### src/rtl/wb_arbiter_2x1.sv
// Two-master, one-slave Wishbone arbiter.
// A three-state FSM hands the shared slave to one master at a time, alternating on
// ties. A grant is held for as long as the owner keeps cyc high, so locked sequences
// such as read-modify-write are never split. Every grant change passes through IDLE.
// A strobe watchdog ends a transfer with a one-cycle error when the slave stays silent.
module wb_arbiter_2x1 #(
    parameter int ADDR_WIDTH  = 16,
    parameter int DATA_WIDTH  = 32,
    parameter int GRANULE     = 8,
    parameter int TIMEOUT     = 16,
    localparam int SEL_WIDTH  = DATA_WIDTH / GRANULE
) (
    input  logic                  clk_i,
    input  logic                  rst_i,

    input  logic                  m0_cyc_i,
    input  logic                  m0_stb_i,
    input  logic                  m0_we_i,
    input  logic [ADDR_WIDTH-1:0] m0_adr_i,
    input  logic [DATA_WIDTH-1:0] m0_dat_i,
    input  logic [SEL_WIDTH-1:0]  m0_sel_i,
    output logic                  m0_ack_o,
    output logic                  m0_err_o,
    output logic [DATA_WIDTH-1:0] m0_dat_o,

    input  logic                  m1_cyc_i,
    input  logic                  m1_stb_i,
    input  logic                  m1_we_i,
    input  logic [ADDR_WIDTH-1:0] m1_adr_i,
    input  logic [DATA_WIDTH-1:0] m1_dat_i,
    input  logic [SEL_WIDTH-1:0]  m1_sel_i,
    output logic                  m1_ack_o,
    output logic                  m1_err_o,
    output logic [DATA_WIDTH-1:0] m1_dat_o,

    output logic                  s_cyc_o,
    output logic                  s_stb_o,
    output logic                  s_we_o,
    output logic [ADDR_WIDTH-1:0] s_adr_o,
    output logic [DATA_WIDTH-1:0] s_dat_o,
    output logic [SEL_WIDTH-1:0]  s_sel_o,
    input  logic                  s_ack_i,
    input  logic                  s_err_i,
    input  logic [DATA_WIDTH-1:0] s_dat_i,

    output logic [1:0]            gnt_o
);

    typedef enum logic [1:0] {
        IDLE = 2'd0,
        GNT0 = 2'd1,
        GNT1 = 2'd2
    } state_t;

    // Counter value at which the next unanswered strobe edge fires the error.
    localparam logic [7:0] TMO_LAST = 8'(TIMEOUT - 1);

    state_t     state_q;
    state_t     state_d;
    logic       last_grant_q;   // 0: master 0 was granted last, 1: master 1
    logic       last_grant_d;
    logic [7:0] tmo_cnt_q;
    logic       tmo_err_q;
    logic       strobe_unanswered;
    logic       state_change;

    assign strobe_unanswered = s_stb_o & ~s_ack_i & ~s_err_i;
    assign state_change      = (state_d != state_q);

    // Response data is broadcast; only ack/err are steered to the owner.
    assign m0_dat_o = s_dat_i;
    assign m1_dat_o = s_dat_i;

    // Next-state decision: tie goes to the master that was not granted last.
    always_comb begin
        state_d      = state_q;
        last_grant_d = last_grant_q;
        case (state_q)
            IDLE: begin
                if (m0_cyc_i && m1_cyc_i) begin
                    if (last_grant_q) begin
                        state_d      = GNT0;
                        last_grant_d = 1'b0;
                    end else begin
                        state_d      = GNT1;
                        last_grant_d = 1'b1;
                    end
                end else if (m0_cyc_i) begin
                    state_d      = GNT0;
                    last_grant_d = 1'b0;
                end else if (m1_cyc_i) begin
                    state_d      = GNT1;
                    last_grant_d = 1'b1;
                end
            end
            GNT0: begin
                if (!m0_cyc_i) begin
                    state_d = IDLE;
                end
            end
            GNT1: begin
                if (!m1_cyc_i) begin
                    state_d = IDLE;
                end
            end
            default: begin
                state_d = IDLE;
            end
        endcase
    end

    // Grant state and round-robin memory; reset favours master 0 on the first tie.
    always_ff @(posedge clk_i or negedge rst_i) begin
        if (!rst_i) begin
            state_q      <= IDLE;
            last_grant_q <= 1'b1;
        end else begin
            state_q      <= state_d;
            last_grant_q <= last_grant_d;
        end
    end

    // Strobe watchdog: counts silent strobe edges and fires a single-cycle error.
    always_ff @(posedge clk_i or negedge rst_i) begin
        if (!rst_i) begin
            tmo_cnt_q <= 8'd0;
            tmo_err_q <= 1'b0;
        end else begin
            tmo_err_q <= 1'b0;
            if (state_change || !strobe_unanswered) begin
                tmo_cnt_q <= 8'd0;
            end else if (tmo_cnt_q == TMO_LAST) begin
                tmo_cnt_q <= 8'd0;
                tmo_err_q <= 1'b1;
            end else begin
                tmo_cnt_q <= tmo_cnt_q + 8'd1;
            end
        end
    end

    // Slave-side mux and response steering; the strobe is withheld during the error cycle.
    always_comb begin
        s_cyc_o  = 1'b0;
        s_stb_o  = 1'b0;
        s_we_o   = 1'b0;
        s_adr_o  = '0;
        s_dat_o  = '0;
        s_sel_o  = '0;
        m0_ack_o = 1'b0;
        m0_err_o = 1'b0;
        m1_ack_o = 1'b0;
        m1_err_o = 1'b0;
        gnt_o    = 2'b00;
        case (state_q)
            GNT0: begin
                s_cyc_o  = m0_cyc_i;
                s_stb_o  = m0_stb_i & ~tmo_err_q;
                s_we_o   = m0_we_i;
                s_adr_o  = m0_adr_i;
                s_dat_o  = m0_dat_i;
                s_sel_o  = m0_sel_i;
                m0_ack_o = s_ack_i;
                m0_err_o = s_err_i | tmo_err_q;
                gnt_o    = 2'b01;
            end
            GNT1: begin
                s_cyc_o  = m1_cyc_i;
                s_stb_o  = m1_stb_i & ~tmo_err_q;
                s_we_o   = m1_we_i;
                s_adr_o  = m1_adr_i;
                s_dat_o  = m1_dat_i;
                s_sel_o  = m1_sel_i;
                m1_ack_o = s_ack_i;
                m1_err_o = s_err_i | tmo_err_q;
                gnt_o    = 2'b10;
            end
            default: begin
            end
        endcase
    end

endmodule
### config.mk
export PLATFORM = asap7
export DESIGN_NAME = wb_arbiter_2x1
export DESIGN_NICKNAME = d
export VERILOG_FILES = /design/src/rtl/wb_arbiter_2x1.sv
export SDC_FILE = /design/constraint.sdc
export NUM_CORES = 1
export LEC_CHECK = 0
export ABC_AREA = 1
export BUFFER_PORTS_ARGS = -buffer_cell BUFx2_ASAP7_75t_R
export CORE_MARGIN = 0.5
export CORE_UTILIZATION = 29
export CORNER = BC
export DETAILED_ROUTE_END_ITERATION = 10
export GPL_TIMING_DRIVEN = 0
export PLACE_DENSITY = 0.85
export SLEW_MARGIN = 20
export SYNTH_ARGS = -nofsm -noshare
export SYNTH_HDL_FRONTEND = slang
export SYNTH_SLANG_ARGS = --single-unit
export TNS_END_PERCENT = 30
### constraint.sdc
# times in ps, capacitances in fF
create_clock -name clk_i -period 235 [get_ports clk_i]
set_input_delay 35.25 -clock clk_i [delete_from_list [all_inputs] [get_ports clk_i]]
set_output_delay 35.25 -clock clk_i [all_outputs]
set_load 1 [all_outputs]
### After elaboration in Yosys (flattened, before gate mapping)

Index checks and enable logic that the tools add are counted.

| operators by class | value |
|---|---|
| add/subtract/negate cells | 1 |
| eq/ne operators | 4 |
| muxes and demuxes | 26 |
| bitwise gates (word level) | 8 |
| reduce and logical (&&, ||, !) cells | 6 |

Operator list:

| kind | count |
|---|---|
| one-hot mux 32 bit (2 select lines) | 1 |
| one-hot mux 16 bit (2 select lines) | 1 |
| two-way mux 8 bit | 2 |
| two-way mux 2 bit | 6 |
| two-way mux 1 bit | 10 |
| adder 8 x 1 -> 8 bit, second input constant | 1 |
| equality test 8 x 4 -> 1 bit, second input constant | 1 |
| one-hot mux 4 bit (2 select lines) | 1 |
| one-hot mux 1 bit (2 select lines) | 3 |
| one-hot mux 2 bit (3 select lines) | 1 |
| AND 1 bit | 4 |
| one-hot mux 2 bit (2 select lines) | 1 |
| inverter 1 bit | 3 |
| nonzero test 3 bit | 1 |
| equality test 2 x 1 -> 1 bit, second input constant | 1 |
| equality test 2 bit, second input constant | 1 |
| logical NOT 2 bit | 1 |
| != test 2 bit | 1 |
| AND reduction 2 bit | 1 |
| logical AND 1 bit | 1 |
| logical NOT 1 bit | 1 |
| logical OR 1 bit | 1 |
| OR 1 bit | 1 |

| word-level totals | value |
|---|---|
| register bits after elaboration | 12 |
| bits of input ports | 146 |
| output and inout bits | 125 |
| logic and storage cells | 49 |

### Longest topological paths before layout

Gate-level depths: netlist of run 1.

| logic depth | value |
|---|---|
| word-level depth | 8 |
| mapped depth | 9 |
| gate-level depth less buffers | 8 |

### Least setup slack after synthesis of run 1

Ideal clock, no wire load.

| path | value |
|---|---|
| kind | register to output |
| start | reg state_q[1] |
| end | out s_adr_o[0] |
| data arrival time | 140.3 ps |
| data required time | 199.8 ps |
| setup slack | 59.5 ps |
| cell stages (with the launch flop) | 5 |
| path buffers | 2 |
| cell sequence | DFFASRHQNx1 > NOR2x2 > BUFx2 > BUFx2 > AO22x1 |

| between the ends | value |
|---|---|
| cells in the longest elaborated chain, start to end | 2 |
| elaborated cells between the ends (all ways) | 3 |
| classes of those cells | eq/ne (2); mux (1) |

Ends and longest elaborated chain:

| element | RTL line | RTL |
|---|---|---|
| start: declaration | 58 | `state_t state_q;` |
| start signal: assignment | 118 | `state_q <= state_d;` |
| equality test 2 bit or equality test 2 x 1 -> 1 bit (tied branches) | 154 | `case (state_q)` |
| one-hot mux 16 bit (2 select lines) * | 154 |  |
| end: declaration | 39 | `output logic [ADDR_WIDTH-1:0] s_adr_o,` |

Mark *: on every way between the ends. The rest lies on a longest branch, timed or not.

### Worst setup path in the final report of run 1

| path | value |
|---|---|
| start | reg state_q[1] |
| end | out s_dat_o[7] |

| between the ends | value |
|---|---|
| cells in the longest elaborated chain, start to end | 2 |
| elaborated cells between the ends (all ways) | 3 |
| classes of those cells | eq/ne (2); mux (1) |

Ends and longest elaborated chain:

| element | RTL line | RTL |
|---|---|---|
| equality test 2 bit or equality test 2 x 1 -> 1 bit (tied branches) | 154 |  |
| one-hot mux 32 bit (2 select lines) * | 154 |  |
| end: declaration | 40 | `output logic [DATA_WIDTH-1:0] s_dat_o,` |

Marks and branches as above.

==> results of run 1 <==
## what timing repair did
action | CTS | global route
setup endpoints to repair | 48 | 48
pin swaps | 0 | 0
setup buffers | 1 | 1
gates resized for setup | 0 | 1
hold endpoints to repair | 0 | 0
## stage by stage
stage	cell area, µm²	hold WS (ps)
after floorplan	23.40	9.458
after global placement	42.62	39.81
after detailed placement	42.62	39.79
after CTS	42.85	7.150
after global routing	43.00	7.065
final	43.00	6.723
## registers in the layout, summed over array words and instances (netlist names)
register      cells
tmo_cnt_q         8
state_q           2
last_grant_q      1
tmo_err_q         1
## per-layer routing
metal	GRT usage	up-vias
M3	0.1959	320
M2	0.1923	1392
M5	0.06672	0
M6	0	0
M7	0	-
M4	0.04849	171
M1	-	1148
## cell usage after synthesis (all sizes together), types with 3 or more instances
cell,count
AND2,3
AND3,10
AO21,4
AO22,53
BUF,76
DFFASRHQN,12
INV,13
NAND2,6
NOR2,7
NOR3,3
OA21,3
OAI21,4
## critical path: cells and delay by family, from the launching register on
family | cells | cell delay (ps)
flip-flops | 1 | 53
AO/OA/AOI/OAI | 1 | 24
AND/OR/NAND/NOR | 1 | 17
buffers and inverters | 3 | 61
## power groups by stage
stage	combinational (µW)	clock (µW)	sequential [µW]
2_1_floorplan	289	0	73.6
3_3_place_gp	533	0	74.4
3_5_place_dp	536	0	74.7
4_1_cts	541	40.9	71.6
5_1_grt	571	43.1	70.6
6_report	545	40.3	70.2
## layout make-up
cell class	instances	area share
tap	64	0.04340
clock buffer	3	0.005086
inverter	13	0.01560
buffer	75	0.1289
sequential	12	0.1058
multi-input combinational	100	0.2815
tie	12	0.01221
timing repair buffer	240	0.4076
## worst paths after layout
| check | depth (start not counted) | slack (ps) | startpoint | to |
|---|---|---|---|---|
| worst max register to register | 7 | 52 | state_q[1] | tmo_cnt_q[1] |
| min in group clk_i | 2 | 26 | m1_cyc_i | state_q[1] |
| worst min-delay path | 1 | 7 | rst_i | tmo_err_q |
| max in group asynchronous | 1 | 205 | rst_i | last_grant_q |
| worst min register to register | 1 | 47 | tmo_cnt_q[4] | tmo_cnt_q[4] |
| worst max-delay path | 5 | 12 | state_q[1] | s_dat_o[7] |
## kinds of logic (layout without fill, tap and decap cells)
group,after synthesis,count (layout)
xor gates and xnor gates,1,1
buffers and inverters,89,331
DFF,12,12
AOI/OAI and AO/OA,67,67
other,1,12
and+or+nand+nor,32,32
==> flow_metrics.tcl, run 1 <==
set metrics [dict create \
    run_status "finished, final reports clean" \
    power.leakage_uw 0.02195 \
    cts_hold_buffers 0 \
    dp.cells 515 \
    warnings_synthesis 1 \
    vias 3031 \
    wl_m4_um 141 \
    placement.setup.worst_slack_ps 27.63 \
    finalSetupViolCount 0 \
    multi_input_area_um2 12.10 \
    synth_compound_area_frac 0.3702 \
    fin_setup_tns_ps 0 \
    post_synthesis_share_of_cell_area_spent_on_xor_and_xnor_gates 0.006997 \
    dominant_combinational_cell_family_by_area_after_synthesis "compound AO/OA/AOI/OAI gates" \
    start_util 0.3014 \
    slowest_delay_ps 53 \
    numClockSinks 12 \
    detailedPlacementHpwl_um 778.9 \
    layout.cells.most_common_list "BUFx2, AO22x1, DFFASRHQNx1, TIEHIx1, INVx1" \
    endpoint_kind "output pin" \
    clk_transition_reported_paths_ps 15 \
    p_sw_frac 0.4098 \
    grt_util_all_layers 0.1021 \
    placeableCoreArea_um2 76.05 \
    worst_skew_pair.late_latency_ps 29 \
    detail_route.iter0.violations 24 \
    finClkSkew_ps 1.721 \
    design.die.area_um2 97.81 \
    p_per_area_mw_per_mm2 15240 \
    area.sequential_um2 4.549 \
    critPathMaxFanout 12 \
    place.gp.congestion 0.5374 \
    drt_pre_antenna_iters 3 \
    drc 0 \
    max_stage_delay_cell_worst_path "DFFASRHQNx1" \
    avgRoutedWirePerCell_um 1.682 \
    die-height_um 9.890 \
    setup.worst_path.class "reg -> out" \
    setup_repair_after_global_routing_missed_its_margin "no" \
    post-synth-top-area-fraction 0.3034 \
    share_of_the_cycle_needed_by_the_critical_path_after_routing 0.9488 \
    synth.avg_cell_area_um2 0.1135 \
    port_buffers 238 \
    ys_types 27 \
    overflow 0 \
    max-cap-violations 0 \
    total_power_uw 655.1 \
    ratio_of_cells_with_drive_above_1_in_the_final_layout 0.7473 \
    mapped_area_um2 22.92 \
    worst-slew-pin-transition_ps 39.76 \
    top_signal_layer_used "M5" \
    first_global_vias 3013 \
    drv_slew 0 \
    timing.hold.worst.class "in -> async" \
    main_area_contributors_after_synthesis "AO22x1, BUFx2, DFFASRHQNx1" \
    postLayoutCoreUtil 0.5654 \
    comb_power_share 0.831 \
    netSwitchingPower_uw 268.4 \
    synth_async_sr_flop_share 1.000 \
    num_antenna_cells 0 \
    finish.cell_count_without_fillers 519 \
    nNetsFinal 603 \
    post-route-min-period_ps 223.0 \
    ys_seq_area_frac 0.1985 \
    synth_simple_gate_area_share 0.1482 \
    timing.critical_path.from_type "flip-flop" \
    postSynth.topFlopCell "DFFASRHQNx1" \
    clock_power_share 0.062 \
    synth_adder_area_share 0 \
    timing.final.hold_violations 0 \
    ctsHtreeMaxLevel 1 \
    worst_ir_drop_vdd_uv 2663 \
    fill_cells 416 \
    achievable-frequency_ghz 4.485 \
    cp_cell_sequence "BUFx3 -> NOR2x2 -> BUFx2 -> AO22x1 -> BUFx2" \
    cts_tree "done" \
    timing.slew.headroom 0.8758 \
    clockBufferDepth 2 \
    synth_top_area_cell "AO22x1" \
    p_seq_frac 0.107 \
    setup_slack_ps 12.04 \
    areaGrowthSynthToFinish_pct 87.59 \
    clk_root_buffer_cell "BUFx2" \
    layout.cells.most_common "BUFx2" \
    tritoncts_buffers 3 \
    ant_nets 0 \
    ios 271 \
    row_count 32 \
    m2_length_um 247 \
    synth_cells 202 \
    dieWidth_um 9.890 \
    routed_wl_um 873 \
    required_ps 200 \
    largest_net_degree_at_the_start_of_global_routing 13 \
    post_drt_via_cell_ratio 5.840 \
    p_int_uw 386.6 \
    synth_seq_cells 12 \
    most_frequent_cp_cell "BUFx2" \
    grt_first_pass_wirelength_mm 1.316 \
    crit_arrival_ps 188 \
    routed-wl-m3_um 365 \
]
Power figures use the tool's default switching activity.
==> run 2, diff against run 1 <==
Settings changed: BUFFER_PORTS_ARGS -buffer_cell BUFx2_ASAP7_75t_R to not set, DONT_BUFFER_PORTS set to 1, GPL_TIMING_DRIVEN 0 to not set, PLACE_DENSITY 0.85 to 0.54.
==> run 2 against run 1 <==
Final area down 52%. Global-route usage shrank 3.0 points. Wire length shrank 26%. Non-clock buffer count fell by 310. Clock power grew 54%. Utilization fell by 30 points. First-iteration DRC count increased by 42%. Sequential power increased by 12%. Sequential cell count unchanged. Critical path depth down 1. Clock-buffer cell count increased by 1. Die area did not move. Largest power group unchanged.
==> flow_metrics.tcl, run 2 (same netlist as run 1, synthesis figures left out) <==
set metrics [dict create \
    overflow 0 \
    row_count 32 \
    grtUsagem4 0.07294 \
    run_status "finished, final reports clean" \
    dieWidth_um 9.890 \
    ant_nets 0 \
    timing.final.hold_violations 0 \
    finalSetupViolCount 0 \
    layout.cells.most_common "AO22x1" \
    layout.cells.most_common_list "AO22x1, DFFASRHQNx1, TIEHIx1" \
    ios 271 \
    ratio_of_cells_with_drive_above_1_in_the_final_layout 0.2055 \
    port_buffers 0 \
    crit_arrival_ps 190 \
    total_power_uw 414.1 \
    ctsHtreeMaxLevel 1 \
    clockBufferDepth 2 \
    number_of_flip_flops_under_the_largest_register_name 8 \
    critPathMaxFanout 31 \
    endpoint_kind "output pin" \
    avgRoutedWirePerCell_um 3.076 \
    worst_skew_pair.late_latency_ps 30 \
    grt_busiest_layer "M3" \
    grt_util_all_layers 0.07182 \
    num_antenna_cells 0 \
    achievable-frequency_ghz 4.449 \
    dp.cells 205 \
    post_cts_setup_bufs 0 \
    clk_transition_reported_paths_ps 17 \
    global_route.usage.m2 0.09538 \
    post-route-min-period_ps 224.8 \
    start_util 0.3014 \
    required_ps 200 \
    p_per_area_mw_per_mm2 20230 \
    worst-slew-pin-transition_ps 58.51 \
    nNetsFinal 293 \
    post_drt_via_cell_ratio 7.971 \
    finish.cell_count_without_fillers 210 \
    power.leakage_uw 0.008045 \
    clk_root_buffer_cell "BUFx2" \
    share_of_the_cycle_needed_by_the_critical_path_after_routing 0.9565 \
    detail_route.iter0.violations 34 \
    drv_slew 0 \
    placeableCoreArea_um2 76.05 \
    design.die.area_um2 97.81 \
    setup_repair_after_global_routing_missed_its_margin "no" \
    numClockSinks 12 \
    max-cap-violations 0 \
    place.gp.congestion 0.5092 \
    die-height_um 9.890 \
    drc 0 \
    timing.hold.worst.class "in -> async" \
    cts_tree "done" \
    areaGrowthSynthToFinish_pct -10.69 \
    finClkSkew_ps 1.656 \
    fin_setup_tns_ps 0 \
    timing.critical_path.from_type "flip-flop" \
    first_global_vias 1596 \
    worst_ir_drop_vdd_uv 2660 \
    timing.slew.headroom 0.8171 \
    largest-register "tmo_cnt_q" \
    tritoncts_buffers 3 \
    vias 1674 \
    leading_registers_by_flop_count "tmo_cnt_q x8, state_q x2" \
    setup.worst_path.class "reg -> out" \
    detailedPlacementHpwl_um 551 \
    grt_first_pass_wirelength_um 864 \
    grtUsagem3 0.1274 \
    routed_wl_um 646 \
    drt_pre_antenna_iters 3 \
    largest_net_degree_at_the_start_of_global_routing 32 \
]
## run 2: cell count changes in the layout (fill, tap and decap cells not counted)
cell | previous run | this run
BUFx6f | 1 | 0
BUFx3 | 2 | 4
BUFx8 | 0 | 1
NOR2x1 | 4 | 5
NOR2x2 | 3 | 2
BUFx2 | 315 | 4
## run 2: layer usage
metal / vias up / routed length [µm]
M1: 529 / -
M2: 712 / 135
M3: 228 / 244
M4: 132 / 152
M5: 67 / 83
M6: 6 / 29
M7: - / 0
## run 2: stage by stage
step | instance area, µm² | worst slack (ps) | util | hold slack, ps
after global routing | 20.47 | 4.490 | 0.2692 | 3.138
final | 20.47 | 10.21 | 0.2692 | 4.914
after floorplan | 23.40 | 59.46 | - | 9.458
after detailed placement | 20.00 | 47.47 | 0.2630 | 12.18
after CTS | 20.47 | 11.82 | 0.2692 | 4.832
after global placement | 20.00 | 49.39 | 0.2630 | 12.28
## run 2: power by group
part	switching [µW]	internal, µW	total [µW]	leakage, µW
Clock	25.9	36.2	62.1	0.000283
Sequential	17.0	61.4	78.4	0.00123
Combinational	159	115	274	0.00653
## run 2: worst max-delay path, stage by stage, from the launching register on
cell	delay (ps)
DFFASRHQNx1	66
INVx4	15
NOR2x2	13
BUFx3	27
AO22x1	30
## run 2: area by class of cell
class	count	area (µm²)
flip-flops and latches	12	4.549
inverters	13	0.6707
well taps	64	1.866
tie cells	12	0.5249
multi-input cells	100	12.04
clock buffers	4	0.3937
fillers	318	55.58
repair buffers	5	0.4228
## run 2: final timing paths
path,startpoint,endpoint,slack (ps),depth (start not counted)
max,state_q[0],s_dat_o[5],10,4
min in group clk_i,m1_cyc_i,state_q[1],5,1
min reg2reg,tmo_cnt_q[4],tmo_cnt_q[4],47,1
max in group asynchronous,rst_i,last_grant_q,205,1
max reg2reg,state_q[0],tmo_cnt_q[2],55,7
min,rst_i,tmo_cnt_q[6],5,1
## run 2: what timing repair did
action,CTS,global route
resized for setup,0,0
hold endpoints to repair,12,0
hold buffers,1,0
==> run 3, diff against run 2 <==
Settings changed: BUFFER_PORTS_ARGS set to -buffer_cell BUFx3_ASAP7_75t_R, DONT_BUFFER_PORTS 1 to not set, PLACE_DENSITY 0.54 to 0.85.
==> run 3 against run 2 <==
Final area grew 75%. Clock-buffer cell count is 1 lower. Cell count is 82% higher. Worst setup slack got worse by 7.6 ps. Wire length increased by 13%. Critical path depth increased by 1. Combinational power rose by 100%. Largest cell class is now non-clock buffers. Fmax is 3.3% lower.
==> flow_metrics.tcl, run 3 (same netlist as run 1, synthesis figures left out) <==
set metrics [dict create \
    layout.cells.most_common "BUFx3" \
    p_int_uw 407.5 \
    setup.worst_path.class "reg -> out" \
    clk_transition_reported_paths_ps 15 \
    ratio_of_cells_with_drive_above_1_in_the_final_layout 0.6395 \
    row_count 32 \
    num_antenna_cells 0 \
    total_power_uw 656.8 \
    number_of_flip_flops_under_the_largest_register_name 8 \
    clock_power_share 0.061 \
    grt_util_all_layers 0.08617 \
    drv_slew 0 \
    comb_power_share 0.833 \
    timing.critical_path.from_type "flip-flop" \
    clockBufferDepth 2 \
    design.die.area_um2 97.81 \
    achievable-frequency_ghz 4.303 \
    routed-wl-m3_um 302 \
    nNetsFinal 467 \
    crit_arrival_ps 197 \
    p_per_area_mw_per_mm2 18390 \
    power.leakage_uw 0.02013 \
    drc 0 \
    post_drt_via_cell_ratio 6.329 \
    largest_net_degree_at_the_start_of_global_routing 56 \
    layout.cells.most_common_list "BUFx3, AO22x1, DFFASRHQNx1, TIEHIx1, INVx1" \
    p_sw_frac 0.3795 \
    critical_path.endpoint "s_dat_o[5]" \
    critPathMaxFanout 55 \
    share_of_the_cycle_needed_by_the_critical_path_after_routing 0.9889 \
    grt_first_pass_wirelength_mm 1.110 \
    finClkSkew_ps 1.569 \
    start_util 0.3014 \
    setup.worst_path.start "state_q[0]" \
    wl_m4_um 105 \
    worst_ir_drop_vdd_uv 3539 \
    setup_repair_after_global_routing_missed_its_margin "no" \
    endpoint_kind "output pin" \
    numClockSinks 12 \
    clk_root_buffer_cell "BUFx2" \
    avgRoutedWirePerCell_um 1.909 \
    leading_registers_by_flop_count "tmo_cnt_q x8, state_q x2" \
    first_global_vias 2401 \
    max-cap-violations 0 \
    worst_skew_pair.late_latency_ps 29 \
    ios 271 \
    ff2ff_path_depth 7 \
    timing.hold.worst.class "in -> async" \
    ant_nets 0 \
    tritoncts_buffers 3 \
    worst-slew-pin-transition_ps 68.17 \
    ctsHtreeMaxLevel 1 \
    drt_pre_antenna_iters 3 \
    setup.reg_to_reg.worst_slack_ps 57 \
    r2r_start "state_q[1]" \
    fin_setup_tns_ps 0 \
    place.gp.congestion 0.5127 \
    post-route-min-period_ps 232.4 \
    detail_route.iter0.violations 67 \
    detailedPlacementHpwl_um 615 \
    largest-register "tmo_cnt_q" \
    timing.final.hold_violations 0 \
    cts_tree "done" \
    top_signal_layer_used "M6" \
    fill_cells 395 \
    critical_path.reg2reg.endpoint "tmo_err_q" \
    netSwitchingPower_uw 249.3 \
    run_status "finished, final reports clean" \
    port_buffers 174 \
    required_ps 200 \
    areaGrowthSynthToFinish_pct 55.85 \
    overflow 0 \
    routed_wl_um 731 \
    p_seq_frac 0.105 \
    placeableCoreArea_um2 76.05 \
    dieWidth_um 9.890 \
    timing.slew.headroom 0.7870 \
    die-height_um 9.890 \
    finalSetupViolCount 0 \
    vias 2424 \
    m2_length_um 232 \
]
==> run 3: cell types whose count changed in the layout (fill, tap and decap cells not counted), sizes merged <==
cell,change
BUF,+173
==> run 3: area by class of cell <==
| class | count | area (µm²) | share of cell area |
|---|---|---|---|
| multi-input combinational | 100 | 12.06 | 0.3376 |
| inverter | 13 | 0.6707 | 0.01878 |
| tap | 64 | 1.866 | 0.05224 |
| sequential | 12 | 4.549 | 0.1273 |
| timing repair buffer | 179 | 15.83 | 0.4433 |
| clock buffer | 3 | 0.2187 | 0.006122 |
| tie | 12 | 0.5249 | 0.01469 |
==> run 3: power groups by stage <==
stage                     logic (µW)  clock network [µW]  registers (µW)
after floorplan                  289                   0            73.6
after CTS                        536                41.2            74.7
after global routing             572                43.1            69.4
after detailed placement         534                   0            76.1
after global placement           532                   0            75.4
final                            547                40.3            69.1
==> run 3: repair_timing <==
item                                    CTS  global route
resized for setup                         0             1
setup buffers                             0             1
hold buffers                              0             0
endpoints found under the setup margin    0            36
==> run 3: metal layers <==
layer | up-vias | GRT usage
M7 | - | 0
M6 | 0 | 0.01648
M5 | 45 | 0.04520
M4 | 151 | 0.03398
M3 | 223 | 0.1574
M2 | 1129 | 0.1790
M1 | 876 | -
==> run 3: worst min-delay path by stage <==
stage               start           end  slack, ps  cells after the start
CTS                 rst_i  tmo_cnt_q[5]          1                      1
global placement    rst_i  tmo_cnt_q[6]         40                      1
finish              rst_i  tmo_cnt_q[6]        0.8                      1
detailed placement  rst_i  tmo_cnt_q[5]         40                      1
floorplan           rst_i  last_grant_q          9                      0
global route        rst_i  tmo_cnt_q[5]        0.5                      1
==> run 3: stage by stage <==
step | hold WS, ps | instances | worst slack [ps] | utilization | instance area (µm²)
6_report | 0.8410 | 383 | 2.607 | 0.4697 | 35.72
5_1_grt | 0.4505 | 383 | 0.2553 | 0.4697 | 35.72
4_1_cts | 1.184 | 382 | 1.538 | 0.4676 | 35.56
3_5_place_dp | 39.61 | 379 | 36.12 | 0.4647 | 35.34
3_3_place_gp | 39.66 | 379 | 41.90 | 0.4647 | 35.34
2_1_floorplan | 9.458 | 213 | 59.46 | - | 23.40
==> run 3: critical path, cell delays in order (launching register included) <==
cell,delay (ps)
DFFASRHQNx1,51
BUFx3,22
NOR2x1,12
BUFx6f,18
AO22x1,31
BUFx3,14
